===== config.mk =====
export PLATFORM = ihp-sg13g2
export DESIGN_NAME = fir_mac_engine_flat
export DESIGN_NICKNAME = d
export VERILOG_FILES = /design/src/rtl/fir_pkg.sv /design/src/rtl/fir_mac_engine_if.sv /design/src/rtl/fir_coeff_bank.sv /design/src/rtl/fir_mac_engine.sv /design/src/flat_wrapper.sv
export SDC_FILE = /design/constraint.sdc
export NUM_CORES = 1
export LEC_CHECK = 0
export BUFFER_PORTS_ARGS = -buffer_cell sg13g2_buf_4
export CORE_MARGIN = 22
export CORE_UTILIZATION = 55
export CTS_CLUSTER_DIAMETER = 120
export CTS_CLUSTER_SIZE = 6
export DETAILED_ROUTE_END_ITERATION = 6
export PLACE_DENSITY = 0.86
export SLEW_MARGIN = 20
export SYNTH_ARGS = -nofsm -noshare
export SYNTH_HDL_FRONTEND = slang
export SYNTH_SLANG_ARGS = --single-unit

===== constraint.sdc =====
create_clock -name clk_i -period 5.9 [get_ports clk_i]
set_input_delay 0.295 -clock clk_i [delete_from_list [all_inputs] [get_ports clk_i]]
set_output_delay 0.295 -clock clk_i [all_outputs]
set_load 0.1 [all_outputs]

===== src/rtl/fir_pkg.sv =====
// Shared types and arithmetic helpers for the fir_mac_engine FIR core.
// The GAIN state is only reached when FIR_GAIN_EN is defined.
package fir_pkg;

    typedef enum logic [1:0] {
        IDLE = 2'd0,
        MAC  = 2'd1,
        OUT  = 2'd2,
        GAIN = 2'd3
    } fir_state_t;

    function automatic int acc_width(input int data_w, input int coef_w, input int ntaps);
        return data_w + coef_w + $clog2(ntaps);
    endfunction

    // Clamp a wide signed value into the range of a signed out_w-bit word.
    function automatic logic signed [63:0] saturate(input logic signed [63:0] value,
                                                    input int              out_w);
        logic signed [63:0] hi;
        logic signed [63:0] lo;
        hi = (64'sd1 <<< (out_w - 1)) - 64'sd1;
        lo = -hi - 64'sd1;
        if (value > hi) begin
            return hi;
        end else if (value < lo) begin
            return lo;
        end else begin
            return value;
        end
    endfunction

endpackage


===== src/rtl/fir_mac_engine_if.sv =====
// Sample, coefficient and result signals of fir_mac_engine.
// gain_i exists only when FIR_GAIN_EN is defined.
interface fir_mac_engine_if #(
    parameter int DATA_W = 16,
    parameter int COEF_W = 16,
    parameter int NTAPS  = 8,
    parameter int OUT_W  = 16
);
    localparam int AW = $clog2(NTAPS);

    logic                     sample_valid_i;
    logic signed [DATA_W-1:0] sample_i;
    logic                     ready_o;
    logic                     coeff_we_i;
    logic [AW-1:0]            coeff_addr_i;
    logic signed [COEF_W-1:0] coeff_data_i;
    logic signed [OUT_W-1:0]  result_o;
    logic                     result_valid_o;
    logic                     busy_o;
`ifdef FIR_GAIN_EN
    logic [7:0]               gain_i;
`endif

    modport slave (
`ifdef FIR_GAIN_EN
        input  gain_i,
`endif
        input  sample_valid_i, sample_i, coeff_we_i, coeff_addr_i, coeff_data_i,
        output ready_o, result_o, result_valid_o, busy_o
    );

    modport master (
`ifdef FIR_GAIN_EN
        output gain_i,
`endif
        output sample_valid_i, sample_i, coeff_we_i, coeff_addr_i, coeff_data_i,
        input  ready_o, result_o, result_valid_o, busy_o
    );

endinterface


===== src/rtl/fir_coeff_bank.sv =====
// NTAPS x COEF_W coefficient register file: synchronous write, asynchronous read.
// A write and a read of the same tap in one cycle returns the old value.
module fir_coeff_bank #(
    parameter  int NTAPS  = 8,
    parameter  int COEF_W = 16,
    localparam int AW     = $clog2(NTAPS)
) (
    input  logic                     i_clk,
    input  logic                     i_rst,
    input  logic                     i_en,
    input  logic                     i_we,
    input  logic [AW-1:0]            i_waddr,
    input  logic signed [COEF_W-1:0] i_wdata,
    input  logic [AW-1:0]            i_raddr,
    output logic signed [COEF_W-1:0] o_rdata
);

    logic signed [COEF_W-1:0] r_coef [NTAPS];
    logic                     w_addr_ok;

    // Addresses past the last tap exist when NTAPS is not a power of two.
    assign w_addr_ok = ({1'b0, i_waddr} < (AW + 1)'(NTAPS));

    // Coefficient storage with clear on reset and gated writes.
    always_ff @(posedge i_clk) begin
        if (i_rst) begin
            for (int i = 0; i < NTAPS; i++) begin
                r_coef[i] <= '0;
            end
        end else if (i_en && i_we && w_addr_ok) begin
            r_coef[i_waddr] <= i_wdata;
        end
    end

    assign o_rdata = r_coef[i_raddr];

endmodule


===== src/rtl/fir_mac_engine.sv =====
// Time-multiplexed FIR core: one multiply-accumulate per tap per cycle, then round/saturate.
// Define FIR_GAIN_EN to add the Q4.4 output gain stage (gain_i, extra GAIN cycle).
module fir_mac_engine #(
    parameter int DATA_W = 16,
    parameter int COEF_W = 16,
    parameter int NTAPS  = 8,
    parameter int OUT_W  = 16,
    parameter int SHIFT  = 15
) (
    input  logic         clk_i,
    input  logic         rst_i,
    input  logic         clk_en_i,
    fir_mac_engine_if.slave bus
);
    import fir_pkg::*;

    localparam int AW    = $clog2(NTAPS);
    localparam int ACC_W = acc_width(DATA_W, COEF_W, NTAPS);
    localparam int P_W   = DATA_W + COEF_W;
    localparam logic signed [63:0] RND = (64'sd1 <<< SHIFT) >>> 1;

    fir_state_t               r_state;
    logic signed [DATA_W-1:0] r_win [NTAPS];
    logic signed [ACC_W-1:0]  r_acc;
    logic [AW-1:0]            r_k;
    logic signed [OUT_W-1:0]  r_result;
    logic                     r_result_valid;
    logic                     r_ready;
    logic                     r_busy;

    logic signed [COEF_W-1:0] w_coef;
    logic signed [P_W-1:0]    w_win_ext;
    logic signed [P_W-1:0]    w_coef_ext;
    logic signed [P_W-1:0]    w_prod;
    logic signed [ACC_W-1:0]  w_prod_ext;
    logic signed [63:0]       w_acc_ext;
    logic signed [63:0]       w_rnd;
    logic signed [63:0]       w_out_sat;

    fir_coeff_bank #(
        .NTAPS  (NTAPS),
        .COEF_W (COEF_W)
    ) u_coeff_bank (
        .i_clk   (clk_i),
        .i_rst   (rst_i),
        .i_en    (clk_en_i),
        .i_we    (bus.coeff_we_i),
        .i_waddr (bus.coeff_addr_i),
        .i_wdata (bus.coeff_data_i),
        .i_raddr (r_k),
        .o_rdata (w_coef)
    );

    // Operands are widened before multiplying so the product is exact.
    assign w_win_ext  = {{COEF_W{r_win[r_k][DATA_W-1]}}, r_win[r_k]};
    assign w_coef_ext = {{DATA_W{w_coef[COEF_W-1]}}, w_coef};
    assign w_prod     = w_win_ext * w_coef_ext;
    assign w_prod_ext = {{(ACC_W - P_W){w_prod[P_W-1]}}, w_prod};

    assign w_acc_ext  = {{(64 - ACC_W){r_acc[ACC_W-1]}}, r_acc};
    assign w_rnd      = (w_acc_ext + RND) >>> SHIFT;
    assign w_out_sat  = saturate(w_rnd, OUT_W);

`ifdef FIR_GAIN_EN
    logic signed [63:0] r_rnd;
    logic signed [63:0] w_gain_prod;
    logic signed [63:0] w_gain_sat;

    // gain_i is unsigned Q4.4, so the product drops four fraction bits.
    assign w_gain_prod = (r_rnd * $signed({56'd0, bus.gain_i})) >>> 4;
    assign w_gain_sat  = saturate(w_gain_prod, OUT_W);
`endif

    // Control FSM, sample window, accumulator and registered outputs.
    always_ff @(posedge clk_i) begin
        if (rst_i) begin
            r_state <= IDLE;
            for (int i = 0; i < NTAPS; i++) begin
                r_win[i] <= '0;
            end
            r_acc          <= '0;
            r_k            <= '0;
            r_result       <= '0;
            r_result_valid <= 1'b0;
            r_ready        <= 1'b1;
            r_busy         <= 1'b0;
`ifdef FIR_GAIN_EN
            r_rnd          <= '0;
`endif
        end else if (clk_en_i) begin
            r_result_valid <= 1'b0;
            case (r_state)
                IDLE: begin
                    if (bus.sample_valid_i) begin
                        for (int i = NTAPS - 1; i > 0; i--) begin
                            r_win[i] <= r_win[i-1];
                        end
                        r_win[0] <= bus.sample_i;
                        r_acc    <= '0;
                        r_k      <= '0;
                        r_state  <= MAC;
                        r_ready  <= 1'b0;
                        r_busy   <= 1'b1;
                    end
                end
                MAC: begin
                    r_acc <= r_acc + w_prod_ext;
                    if (r_k == AW'(NTAPS - 1)) begin
                        r_state <= OUT;
                    end else begin
                        r_k <= r_k + AW'(1);
                    end
                end
                OUT: begin
`ifdef FIR_GAIN_EN
                    r_rnd   <= w_rnd;
                    r_state <= GAIN;
`else
                    r_result       <= OUT_W'(w_out_sat);
                    r_result_valid <= 1'b1;
                    r_state        <= IDLE;
                    r_ready        <= 1'b1;
                    r_busy         <= 1'b0;
`endif
                end
`ifdef FIR_GAIN_EN
                GAIN: begin
                    r_result       <= OUT_W'(w_gain_sat);
                    r_result_valid <= 1'b1;
                    r_state        <= IDLE;
                    r_ready        <= 1'b1;
                    r_busy         <= 1'b0;
                end
`endif
                default: begin
                    r_state <= IDLE;
                    r_ready <= 1'b1;
                    r_busy  <= 1'b0;
                end
            endcase
        end
    end

    assign bus.ready_o        = r_ready;
    assign bus.busy_o         = r_busy;
    assign bus.result_o       = r_result;
    assign bus.result_valid_o = r_result_valid;

endmodule


===== src/flat_wrapper.sv =====
// flat-port wrapper written by rule: the top's interface ports become plain ports
module fir_mac_engine_flat import fir_pkg::*;
#(
    parameter int DATA_W = 16,
    parameter int COEF_W = 16,
    parameter int NTAPS  = 8,
    parameter int OUT_W  = 16,
    parameter int SHIFT  = 15
)
  (clk_i, rst_i, clk_en_i, bus_sample_valid_i, bus_sample_i, bus_coeff_we_i, bus_coeff_addr_i, bus_coeff_data_i, bus_ready_o, bus_result_o, bus_result_valid_o, bus_busy_o);
  fir_mac_engine_if #(.DATA_W(DATA_W), .COEF_W(COEF_W), .NTAPS(NTAPS), .OUT_W(OUT_W)) bus_i ();
  input  logic clk_i;
  input  logic rst_i;
  input  logic clk_en_i;
  input wire logic [$bits(bus_i.sample_valid_i)-1:0] bus_sample_valid_i;
  input wire logic [$bits(bus_i.sample_i)-1:0] bus_sample_i;
  input wire logic [$bits(bus_i.coeff_we_i)-1:0] bus_coeff_we_i;
  input wire logic [$bits(bus_i.coeff_addr_i)-1:0] bus_coeff_addr_i;
  input wire logic [$bits(bus_i.coeff_data_i)-1:0] bus_coeff_data_i;
  output wire logic [$bits(bus_i.ready_o)-1:0] bus_ready_o;
  output wire logic [$bits(bus_i.result_o)-1:0] bus_result_o;
  output wire logic [$bits(bus_i.result_valid_o)-1:0] bus_result_valid_o;
  output wire logic [$bits(bus_i.busy_o)-1:0] bus_busy_o;
  assign bus_i.sample_valid_i = bus_sample_valid_i;
  assign bus_i.sample_i = bus_sample_i;
  assign bus_i.coeff_we_i = bus_coeff_we_i;
  assign bus_i.coeff_addr_i = bus_coeff_addr_i;
  assign bus_i.coeff_data_i = bus_coeff_data_i;
  assign bus_ready_o = bus_i.ready_o;
  assign bus_result_o = bus_i.result_o;
  assign bus_result_valid_o = bus_i.result_valid_o;
  assign bus_busy_o = bus_i.busy_o;
  fir_mac_engine #(.DATA_W(DATA_W), .COEF_W(COEF_W), .NTAPS(NTAPS), .OUT_W(OUT_W), .SHIFT(SHIFT)) u_core (.clk_i(clk_i), .rst_i(rst_i), .clk_en_i(clk_en_i), .bus(bus_i));
endmodule

=== Yosys cells after proc, flatten, opt, wreduce, memory -nomap -nowiden ===
Memory sizes are Yosys's and may differ from the RTL's. A register that Yosys moved wholly into a read port is not among the register bits.
Index checks and enable logic that the tools add are counted.

* Bits in registers: 59
* Memory bits (writable): 256
* Logic and storage cells: 79
* Memories: 2

* $add $sub $neg: 3
* Multipliers: 1
* Magnitude comparators: 2
* Eq/ne operators: 6
* Muxes and demuxes: 40
* Bitwise operators: 9
* Reduce and logical (&&, ||, !) cells: 9

{| class="wikitable"
|+ Memories
! name !! depth !! bits a word !! read ports !! clocked after memory_dff !! write ports !! RTL line !! text
|-
| u_core.r_win || 8 || 16 || 8 || 1 || 8 || fir_mac_engine.sv:23 || <nowiki>logic signed [DATA_W-1:0] r_win [NTAPS];</nowiki>
|-
| u_core.u_coeff_bank.r_coef || 8 || 16 || 1 || 1 || 8 || fir_coeff_bank.sv:18 || <nowiki>logic signed [COEF_W-1:0] r_coef [NTAPS];</nowiki>
|}

{| class="wikitable"
|+ Operator list
! cell !! count
|-
| 2-to-1 mux 16 bit || 11
|-
| one-hot mux 35 bit (2 select lines) || 1
|-
| adder 35 x 16 -> 36 bit (second input constant) || 1
|-
| adder 35 x 32 -> 35 bit || 1
|-
| 2-to-1 mux 35 bit || 1
|-
| multiplier 16 x 16 -> 32 bit || 1
|-
| > comparator 21 x 16 -> 1 bit (second input constant) || 1
|-
| < comparator 21 x 16 -> 1 bit (second input constant) || 1
|-
| 2-to-1 mux 3 bit || 7
|-
| OR reduction 16 bit || 1
|-
| 2-to-1 mux 1 bit || 14
|-
| AND reduction 3 bit || 3
|-
| OR 1 bit || 8
|-
| one-hot mux 3 bit (2 select lines) || 1
|-
| 2-to-1 mux 2 bit || 2
|-
| != test 2 bit (second input constant) || 2
|-
| one-hot mux 1 bit (2 select lines) || 2
|-
| one-hot mux 2 bit (2 select lines) || 1
|-
| AND reduction 4 bit || 1
|-
| adder 3 x 1 -> 3 bit (second input constant) || 1
|-
| == test 3 bit (second input constant) || 1
|-
| == test 2 x 1 -> 1 bit (second input constant) || 1
|-
| == test 2 bit (second input constant) || 1
|-
| zero test 2 bit || 1
|-
| other kinds (5) || 5
|}

=== Logic depth before layout (Yosys ltp) ===
Gate-level depths: netlist of run 1.

* Depth in word-level cells: 6
* Depth in mapped cells: 51
* Depth with buffers taken out: 38

=== Cells and area by module ===
Synthesis of run 1 repeated with hierarchy kept, for this count alone.

* Cells, all modules: 4217
* Area total of the unflattened synthesis: 56925.4 um^2

{| class="wikitable"
|+ Modules (own cells, without submodules)
! module !! times used !! cells an instance !! area each (um^2) !! sequential area each (um^2)
|-
| fir_mac_engine || 1 || 3713 || 44727.2 || 9307.9
|-
| fir_coeff_bank || 1 || 504 || 12198.2 || 6270.6
|}

=== Worst setup path after synthesis of run 1 ===
Ideal clock, no wire load.

* Kind: register to register
* Start: register with a tool-made name
* End: register u_core.r_acc[34]
* Library setup time: 126 ps
* Data arrival time: 5837 ps
* Data required time: 5774 ps
* Setup slack: -63 ps
* Stages on the path, launching flop included: 49
* Buffers on the path: 10
* Clock period less this slack: 5963 ps
* Path through: dfrbpq_1 -> buf_8 -> buf_16 -> mux4_1 -> mux2_1 -> buf_8 -> buf_4 -> nand2_1 -> xor2_1 -> xnor2_1 -> xor2_1 -> xnor2_1 -> xnor2_1 -> buf_2 -> nor4_1 -> a221oi_1 -> xor2_1 -> nor4_2 -> (+13 left out) -> a221oi_1 -> or4_1 -> buf_4 -> a221oi_1 -> nor4_2 -> o21ai_1 -> nand3_1 -> nand3b_1 -> buf_2 -> a22oi_1 -> a21o_1 -> a221oi_1 -> buf_4 -> mux2_1 -> a221oi_1 -> and3_1 -> o21ai_1 -> a21oi_1

{| class="wikitable"
|+ RTL lines
! what !! RTL line !! text
|-
| to (signal assigned) || fir_mac_engine.sv:107 || <nowiki>r_acc <= r_acc + w_prod_ext;</nowiki>
|-
| to (decl) || fir_mac_engine.sv:24 || <nowiki>logic signed [ACC_W-1:0] r_acc;</nowiki>
|}

==> flow_metrics.env, run 1 <==
export IMPL_outcome="finished, violations left"
export IMPL_violations="negative setup slack"
export IMPL_cp_max_fo=8
export IMPL_cp_start_kind="register"
export IMPL_io_pins=59
export IMPL_syn_area_um2=56510
export IMPL_postLayoutCellArea_um2=67250
export IMPL_cts_buffers=64
export IMPL_dpl_hpwl_um=95450
export IMPL_wl_metal3_um=54560
export IMPL_crit_family="compound AO/OA/AOI/OAI gates"
export IMPL_synth_top_cell_area_share_pct=27.57
export IMPL_worst_hold_path_endpoint="u_core.r_win[0][13]"
export IMPL_power_density_nw_per_um2=86.41
export IMPL_drtAntennaViolNets=0
export IMPL_drive_above_1_share_pct=5.258
export IMPL_gr_total_overflow=0
export IMPL_regArea_um2=15580
export IMPL_cts_tree="done"
export IMPL_via_count=33660
export IMPL_max_stage_delay_ps=240
export IMPL_synth_flop_cell="dfrbpq_1"
export IMPL_final_common_cell="nand2_1"
export IMPL_io_buffers=58
export IMPL_drv_fanout=0
export IMPL_max_freq_mhz=154.8
export IMPL_grt_start_max_net_pins=9
export IMPL_num_rows=84
export IMPL_grt_pass1_vias=31320
export IMPL_drc_errors=0
export IMPL_fin_util_pct=66.15
export IMPL_placed_area_um2=63270
export IMPL_wirelength_um=132800
export IMPL_maxCapViolations=0
export IMPL_setup_violations=3
export IMPL_dp_slack_ps=-389.6
export IMPL_synth_cells=4413
export IMPL_arrival_ps=6630
export IMPL_drtIter0Drc=2408
export IMPL_grt_pass1_wl_um=204900
export IMPL_final_max_slew_violation_count=0
export IMPL_slowest_stage="mux4_1"
export IMPL_hold_viol=0
export IMPL_initial_core_util_pct=55.59
export IMPL_core_um2=101700
export IMPL_timing_setup_critical_path_class="reg2reg"
export IMPL_p_leak_uw=2.593
export IMPL_antenna_found_initial=0
export IMPL_holdBufCountCts=0
export IMPL_grt_use_total_pct=12.59
export IMPL_n_antenna_cell=0
export IMPL_period_share_pct=109.5
export IMPL_multi_input_area_um2=36190
export IMPL_path_clk_slew_ps=20
export IMPL_clk_latency_ps=300
export IMPL_area_growth_syn_to_layout_pct=19.00
export IMPL_cts_sinks=318
export IMPL_timing_hold_ws_ps=173.5
export IMPL_wl_metal4_um=13330
export IMPL_ff2ff_path_depth=52
export IMPL_whs_path_depth=3
export IMPL_worstMarginPinSlew_ps=809.3
export IMPL_seq_area_frac_synth_pct=27.57
export IMPL_rr_endpoint="u_core.r_acc[34]"
export IMPL_ys_ff_latch=318
export IMPL_chipWidth_um=364.6
export IMPL_crit_path_end_kind="register"
export IMPL_cts_buffer_depth=3
export IMPL_htree_levels=3
export IMPL_final_min_clock_period_ps=6459
export IMPL_cp_common_cell="buf_1"
export IMPL_rsz0062_at_grt="true"
export IMPL_path_buf_inv=15
export IMPL_wl_per_cell_um=24.41
export IMPL_max_vdd_ir_drop_mv=4.691
export IMPL_firstDrtPassIters=5
export IMPL_relSlewSlack_pct=67.73
export IMPL_synth_largest_area_cell="dfrbpq_1"
export IMPL_taps=0
export IMPL_num_fill_cells=4858
export IMPL_worst_slack_ps=-558.8
export IMPL_postSynthAreaPerCell_um2=12.81
export IMPL_yosysWarnings=1
export IMPL_finalClockSkew_ps=15.93
export IMPL_synthTopCellsByArea="dfrbpq_1 28%, xnor2_1 13%, nand2_1 13%"
export IMPL_synth_distinct_cells=38
export IMPL_vias_per_cell=6.189
export IMPL_dieArea_um2=132900
export IMPL_rrSetupSlack_ps=-560
export IMPL_final_cell_mix="993 x nand2_1, 911 x buf_1, 564 x o21ai_1"
export IMPL_cp_required_ps=6070
export IMPL_wl_metal2_um=64670
export IMPL_min_delay_start="bus_sample_i[13]"
export IMPL_hp_class="in2reg"
export IMPL_fin_nets=5476
export IMPL_root_buffer="buf_16"
export IMPL_gp_congestion=0.5081
export IMPL_die_y_um=364.6
==> kinds of logic after synthesis <==
group	synth area share (%)
AO/OA/AOI/OAI	17.45
XOR/XNOR	16.82
buffers and inverters	8.467
flip-flops	27.57
multiplexers	5.632
other	0.01284
AND/OR/NAND/NOR	24.05
==> metal layers <==
metal | track usage (%) | vias to the layer above | share of wire, %
Metal2 | 31.90 | 15080 | 49
Metal3 | 18.74 | 2012 | 41
Metal4 | 1.202 | 27 | 10
Metal1 | - | 16550 | -
Metal5 | 0 | - | 0.15
==> timing repair <==
action,CTS,global route
endpoints found under the setup margin,3,8
resized for setup,38,23
pin swaps,56,54
setup buffers,83,31
hold endpoints to repair,0,0
==> per-stage QoR <==
step | cells | setup TNS (ps) | total power [µW]
after floorplan | 4730 | 0 | 3280
after global placement | 5280 | -248.8 | 3389
after detailed placement | 5280 | -579.8 | 3402
after CTS | 5432 | -749.5 | 5780
after global routing | 5439 | -2790 | 5932
final | 5439 | -1059 | 5811
==> worst reg2reg max path: cells and delay by family, from the launching register on <==
kind,cells,stage delay [ps]
xor gates and xnor gates,5,820
and+or+nand+nor,14,1510
AOI/OAI and AO/OA,15,1820
buffers and inverters,15,1400
muxes,3,560
DFF,1,210
==> layout make-up <==
cell class	instances	share of cell area (%)
clock buffers	66	4.419
tie cells	318	3.432
repair buffers	1093	13.93
flip-flops and latches	318	23.17
inverters	147	1.195
clock inverters	3	0.04047
multi-input cells	3494	53.81
==> worst max path at each step <==
| stage | endpoint | slack [ps] | cells past startpoint |
|---|---|---|---|
| floorplan | u_core.r_acc[34] | 2 | 48 |
| global placement | u_core.r_acc[34] | -230 | 44 |
| detailed placement | u_core.r_acc[34] | -390 | 44 |
| CTS | u_core.r_acc[34] | -280 | 44 |
| global route | u_core.r_acc[34] | -1050 | 47 |
| finish | u_core.r_acc[34] | -560 | 52 |
==> cells in the mapped netlist (2+ instances only) <==
library cell,n
nor2_1,320
xnor2_1,499
inv_1,145
buf_8,22
buf_4,22
nand3b_1,22
nand2b_1,57
nand3_1,65
nor4_1,10
nor3_1,36
a22oi_1,84
buf_1,373
or2_1,36
or3_1,3
and3_1,12
xor2_1,156
and4_1,7
or4_1,3
nor2b_1,42
nand4_1,18
buf_2,33
mux4_1,64
nor4_2,4
a21o_1,69
and2_1,84
dfrbpq_1,318
o21ai_1,564
nand2_1,995
a221oi_1,57
inv_2,2
mux2_1,41
nand2_2,9
a21oi_1,233
nor2_2,2
buf_16,3
==> flip-flops by register name (all words and copies together) (netlist names), named ones only <==
register / count
u_core.r_win: 128
u_core.u_coeff_bank.r_coef: 128
u_core.r_state: 2
u_core.bus.busy_o: 1
u_core.bus.ready_o: 1
u_core.bus.result_o: 16
u_core.r_acc: 35
u_core.r_k: 3
u_core.bus.result_valid_o: 1
==> report_power, final <==
group / internal [µW] / switching, µW
sequential: 2950 / 12.7
clock: 1610 / 778
combinational: 179 / 274
total: 4740 / 1060
No activity file was read; power rests on OpenSTA's default activity.
==> inputs of run 2 (changes only) <==
--- a/config.mk
+++ b/config.mk
@@ -11,6 +11,7 @@
 export CTS_CLUSTER_DIAMETER = 120
 export CTS_CLUSTER_SIZE = 6
 export DETAILED_ROUTE_END_ITERATION = 6
+export MAX_ROUTING_LAYER = Metal4
 export PLACE_DENSITY = 0.86
 export SLEW_MARGIN = 20
 export SYNTH_ARGS = -nofsm -noshare
==> flow_metrics.env, run 2 (synthesis results as in run 1) <==
export IMPL_grt_start_max_net_pins=9
export IMPL_p_sw_uw=1061
export IMPL_clkPwrFrac_pct=41.1
export IMPL_cts_buffers=64
export IMPL_min_delay_start="bus_sample_i[13]"
export IMPL_drtAntennaViolNets=0
export IMPL_wl_metal2_um=65260
export IMPL_rsz0062_at_grt="true"
export IMPL_max_vdd_ir_drop_mv=4.654
export IMPL_arrival_ps=6610
export IMPL_cp_required_ps=6070
export IMPL_grt_pass1_wl_um=205800
export IMPL_dpl_hpwl_um=95450
export IMPL_outcome="finished, violations left"
export IMPL_rrSetupSlack_ps=-530
export IMPL_hp_class="in2reg"
export IMPL_n_antenna_cell=0
export IMPL_num_rows=84
export IMPL_total_power_uw=5808
export IMPL_clk_latency_ps=300
export IMPL_cts_buffer_depth=3
export IMPL_rr_endpoint="u_core.r_acc[34]"
export IMPL_io_buffers=58
export IMPL_initial_core_util_pct=55.59
export IMPL_final_cell_mix="993 x nand2_1, 911 x buf_1, 564 x o21ai_1"
export IMPL_p_seq_share_pct=51.0
export IMPL_cts_tree="done"
export IMPL_wl_metal4_um=12990
export IMPL_gr_total_overflow=0
export IMPL_drive_above_1_share_pct=5.258
export IMPL_drv_fanout=0
export IMPL_period_share_pct=109.1
export IMPL_crit_path_end_kind="register"
export IMPL_die_y_um=364.6
export IMPL_p_comb_share_pct=7.8
export IMPL_taps=0
export IMPL_power_density_nw_per_um2=86.36
export IMPL_cp_max_fo=8
export IMPL_timing_setup_critical_path_class="reg2reg"
export IMPL_wirelength_um=133100
export IMPL_drc_errors=0
export IMPL_p_sw_share_pct=18.27
export IMPL_cp_common_cell="buf_1"
export IMPL_p_leak_uw=2.593
export IMPL_drtIter0Drc=2311
export IMPL_max_stage_delay_ps=240
export IMPL_maxCapViolations=0
export IMPL_grt_pass1_vias=31480
export IMPL_io_pins=59
export IMPL_gp_congestion=0.6294
export IMPL_cts_sinks=318
export IMPL_antenna_found_initial=0
export IMPL_worstMarginPinSlew_ps=785.3
export IMPL_cp_start_kind="register"
export IMPL_wl_per_cell_um=24.47
export IMPL_whs_path_depth=3
export IMPL_chipWidth_um=364.6
export IMPL_max_freq_mhz=155.4
export IMPL_wl_metal3_um=54840
export IMPL_slowest_stage="mux4_1"
export IMPL_root_buffer="buf_16"
export IMPL_hold_viol=0
export IMPL_firstDrtPassIters=5
export IMPL_finalClockSkew_ps=14.05
export IMPL_fin_nets=5476
export IMPL_core_um2=101700
export IMPL_ff2ff_path_depth=52
export IMPL_final_min_clock_period_ps=6435
export IMPL_path_clk_slew_ps=20
export IMPL_area_growth_syn_to_layout_pct=19.00
export IMPL_via_count=33660
export IMPL_p_int_uw=4744
export IMPL_grt_use_total_pct=17.40
export IMPL_relSlewSlack_pct=68.68
export IMPL_final_common_cell="nand2_1"
export IMPL_worst_slack_ps=-534.6
export IMPL_holdBufCountCts=0
export IMPL_worst_hold_path_endpoint="u_core.r_win[0][13]"
export IMPL_reg_top3="u_core.r_win x128, u_core.u_coeff_bank.r_coef x128, u_core.r_acc x35"
export IMPL_htree_levels=3
export IMPL_dieArea_um2=132900
export IMPL_final_max_slew_violation_count=0
export IMPL_finalSetupTns_ps=-1014
export IMPL_vias_per_cell=6.189
export IMPL_violations="negative setup slack"
export IMPL_dp_slack_ps=-389.6
export IMPL_setup_violations=3
run 2: power by group through the flow:
stage / Combinational (µW) / Clock, µW / Sequential [µW]
global route: 490 / 2480 / 2960
detailed placement: 417 / 0 / 2990
floorplan: 298 / 0 / 2980
CTS: 434 / 2380 / 2960
finish: 454 / 2390 / 2960
global placement: 404 / 0 / 2980
run 2: how the worst max path moves through the flow:
stage | from | to | slack [ps] | depth (start not counted)
floorplan | register | u_core.r_acc[34] | 2 | 48
global placement | register | u_core.r_acc[34] | -230 | 44
detailed placement | register | u_core.r_acc[34] | -390 | 44
CTS | register | u_core.r_acc[34] | -280 | 44
global route | register | u_core.r_acc[34] | -1040 | 47
finish | register | u_core.r_acc[34] | -530 | 52
run 2: final cells by class:
type                            instances  area, µm²
Timing Repair Buffer                 1093       9366
Multi-Input combinational cell       3494      36190
Clock buffer                           66       2972
Clock inverter                          3      27.22
Fill cell                            4858      34410
Inverter                              147      803.8
Tie cell                              318       2308
Sequential cell                       318      15580
run 2: critical path, delay by kind of cell, from the launching register on:
| family | cells | cell delay [ps] |
|---|---|---|
| xor+xnor | 5 | 790 |
| flops | 1 | 220 |
| buf+inv | 15 | 1380 |
| mux | 3 | 570 |
| compound gates | 15 | 1820 |
| simple gates | 14 | 1520 |
run 2: timing repair:
action	in CTS	in global routing
pin swaps	56	53
gates resized for setup	38	23
setup buffers	83	31
gates cloned	0	0
endpoints found under the setup margin	3	8
run 2: per-layer routing:
layer   up-vias  GRT usage [%]  part of all wire [%]
Metal5        -              -                     0
Metal3     1991          18.73                    41
Metal2    15140          31.80                    49
Metal1    16530              -                     -
Metal4        0          1.298                   9.8
run 2: per-stage QoR:
stage	std cells	area, µm²	hold WS, ps	utilization [%]
2_1_floorplan	4730	58820	271.7	-
3_3_place_gp	5280	63270	277.3	62.24
3_5_place_dp	5280	63270	285.6	62.24
4_1_cts	5432	67090	114.3	65.99
5_1_grt	5439	67250	113.1	66.15
6_report	5439	67250	173.3	66.15
==> inputs of run 3 (changes only) <==
--- a/config.mk
+++ b/config.mk
@@ -11,8 +11,10 @@
 export CTS_CLUSTER_DIAMETER = 120
 export CTS_CLUSTER_SIZE = 6
 export DETAILED_ROUTE_END_ITERATION = 6
+export GPL_ROUTABILITY_DRIVEN = 0
 export MAX_ROUTING_LAYER = Metal4
-export PLACE_DENSITY = 0.86
+export PLACE_DENSITY = 0.83
+export SKIP_CTS_REPAIR_TIMING = 1
 export SLEW_MARGIN = 20
 export SYNTH_ARGS = -nofsm -noshare
 export SYNTH_HDL_FRONTEND = slang
==> constraint.sdc (replaced) <==
create_clock -name clk_i -period 7.9 [get_ports clk_i]
set_input_delay 0.395 -clock clk_i [delete_from_list [all_inputs] [get_ports clk_i]]
set_output_delay 0.395 -clock clk_i [all_outputs]
set_load 0.1 [all_outputs]
==> flow_metrics.env, run 3 (synthesis results as in run 1) <==
export IMPL_crit_path_end_kind="register"
export IMPL_num_rows=84
export IMPL_p_leak_uw=2.826
export IMPL_drive_above_1_share_pct=3.461
export IMPL_core_um2=101700
export IMPL_maxCapViolations=0
export IMPL_slowest_stage="dfrbpq_1"
export IMPL_wirelength_um=110600
export IMPL_cts_buffer_depth=3
export IMPL_chipWidth_um=364.6
export IMPL_p_seq_share_pct=51.8
export IMPL_p_comb_share_pct=6.7
export IMPL_max_stage_delay_ps=320
export IMPL_cp_required_ps=8080
export IMPL_taps=0
export IMPL_max_freq_mhz=136.5
export IMPL_setup_violations=0
export IMPL_drtAntennaViolNets=0
export IMPL_n_antenna_cell=0
export IMPL_cp_common_cell="a221oi_1"
export IMPL_p_sw_uw=745.9
export IMPL_io_pins=59
export IMPL_path_clk_slew_ps=20
export IMPL_final_min_clock_period_ps=7327
export IMPL_p_int_uw=3522
export IMPL_drtIter0Drc=1829
export IMPL_timing_setup_critical_path_class="reg2reg"
export IMPL_cts_sinks=318
export IMPL_reg_top3="u_core.r_win x128, u_core.u_coeff_bank.r_coef x128, u_core.r_acc x35"
export IMPL_wl_metal4_um=5927
export IMPL_firstDrtPassIters=5
export IMPL_clkPwrFrac_pct=41.4
export IMPL_max_vdd_ir_drop_mv=2.421
export IMPL_initial_core_util_pct=55.59
export IMPL_crit_family="simple AND/OR/NAND/NOR gates"
export IMPL_drc_errors=0
export IMPL_final_cell_mix="995 x nand2_1, 564 x o21ai_1, 499 x xnor2_1"
export IMPL_path_buf_inv=6
export IMPL_final_max_slew_violation_count=0
export IMPL_regArea_um2=15580
export IMPL_hold_viol=0
export IMPL_arrival_ps=7510
export IMPL_cp_start_kind="register"
export IMPL_grt_start_max_net_pins=9
export IMPL_dp_cells=4661
export IMPL_multi_input_area_um2=36140
export IMPL_dieArea_um2=132900
export IMPL_power_density_nw_per_um2=69.81
export IMPL_gr_total_overflow=0
export IMPL_die_y_um=364.6
export IMPL_hp_class="in2reg"
export IMPL_worst_slack_ps=573.3
export IMPL_dpl_hpwl_um=87470
export IMPL_drv_fanout=0
export IMPL_wl_per_cell_um=23.35
export IMPL_grt_pass1_vias=28250
export IMPL_clk_latency_ps=310
export IMPL_vias_per_cell=6.185
export IMPL_outcome="finished, final reports clean"
export IMPL_min_delay_start="rst_i"
export IMPL_cts_tree="done"
export IMPL_finalClockSkew_ps=26.90
export IMPL_relSlewSlack_pct=66.20
export IMPL_grt_use_total_pct=14.82
export IMPL_period_share_pct=92.74
export IMPL_root_buffer="buf_16"
export IMPL_area_growth_syn_to_layout_pct=8.248
export IMPL_grt_pass1_wl_um=177900
export IMPL_dp_slack_ps=296.4
export IMPL_fin_nets=4774
export IMPL_antenna_found_initial=0
export IMPL_cts_buffers=64
export IMPL_p_sw_share_pct=17.47
export IMPL_cp_max_fo=8
export IMPL_wl_metal2_um=57090
export IMPL_num_fill_cells=5502
export IMPL_wl_metal3_um=47600
export IMPL_layoutNonFillerInstCount=4738
export IMPL_worstMarginPinSlew_ps=847.4
export IMPL_via_count=29300
export IMPL_final_common_cell="nand2_1"
export IMPL_io_buffers=58
export IMPL_htree_levels=3
[run 3: cell count changes in the layout (fill, tap and decap cells not counted), moves of 4 or more]
cell	before	now
buf_8	40	3
mux2_2	7	0
buf_16	69	65
buf_1	911	315
mux2_1	34	41
buf_2	67	14
buf_4	72	61
[run 3: power groups by stage]
stage                     Sequential [µW]  Combinational [µW]  Clock [µW]
final                                2210                 288        1770
after global routing                 2210                 316        1840
after CTS                            2210                 282        1770
after detailed placement             2230                 280           0
after global placement               2230                 274           0
after floorplan                      2230                 222           0
[run 3: cell type report]
| cell class | instances | area share, % |
|---|---|---|
| clock inverter | 3 | 0.03559 |
| clock buffer | 67 | 4.897 |
| timing repair buffer | 391 | 5.431 |
| tie | 318 | 3.773 |
| inverter | 147 | 1.314 |
| multi-input combinational | 3494 | 59.08 |
| sequential | 318 | 25.47 |
[run 3: final timing paths]
| path | cells past startpoint | slack, ps | to |
|---|---|---|---|
| hold / removal | 2 | 240 | u_core.bus.result_o[11] |
| setup reg to reg | 44 | 570 | u_core.r_acc[34] |
| setup / recovery | 44 | 570 | u_core.r_acc[34] |
| hold reg to reg | 2 | 280 | u_core.r_win[6][4] |
[run 3: per-layer routing]
metal / GRT usage [%] / part of all wire [%] / vias to the layer above
Metal2: 26.87 / 52 / 13200
Metal1: - / - / 15130
Metal5: - / 0 / -
Metal4: 0.3835 / 5.4 / 0
Metal3: 16.72 / 43 / 976
[run 3: worst reg2reg max path, delay by kind of cell, from the launching register on]
family	cells	stage delay, ps
buffers and inverters	6	1020
AO/OA/AOI/OAI	14	1950
XOR/XNOR	7	1260
AND/OR/NAND/NOR	14	2010
multiplexers	3	650
flip-flops	1	320
[run 3: metrics by stage]
stage	util, %	hold WS [ps]	setup TNS, ps	total power [µW]	cell area [µm²]
after detailed placement	57.15	283.5	0	2510	58090
after CTS	60.11	206.8	0	4269	61110
after floorplan	-	271.7	0	2450	58810
final	60.18	244.3	0	4271	61170
after global placement	57.15	280.3	0	2504	58090
after global routing	60.18	162.4	-34.48	4366	61170
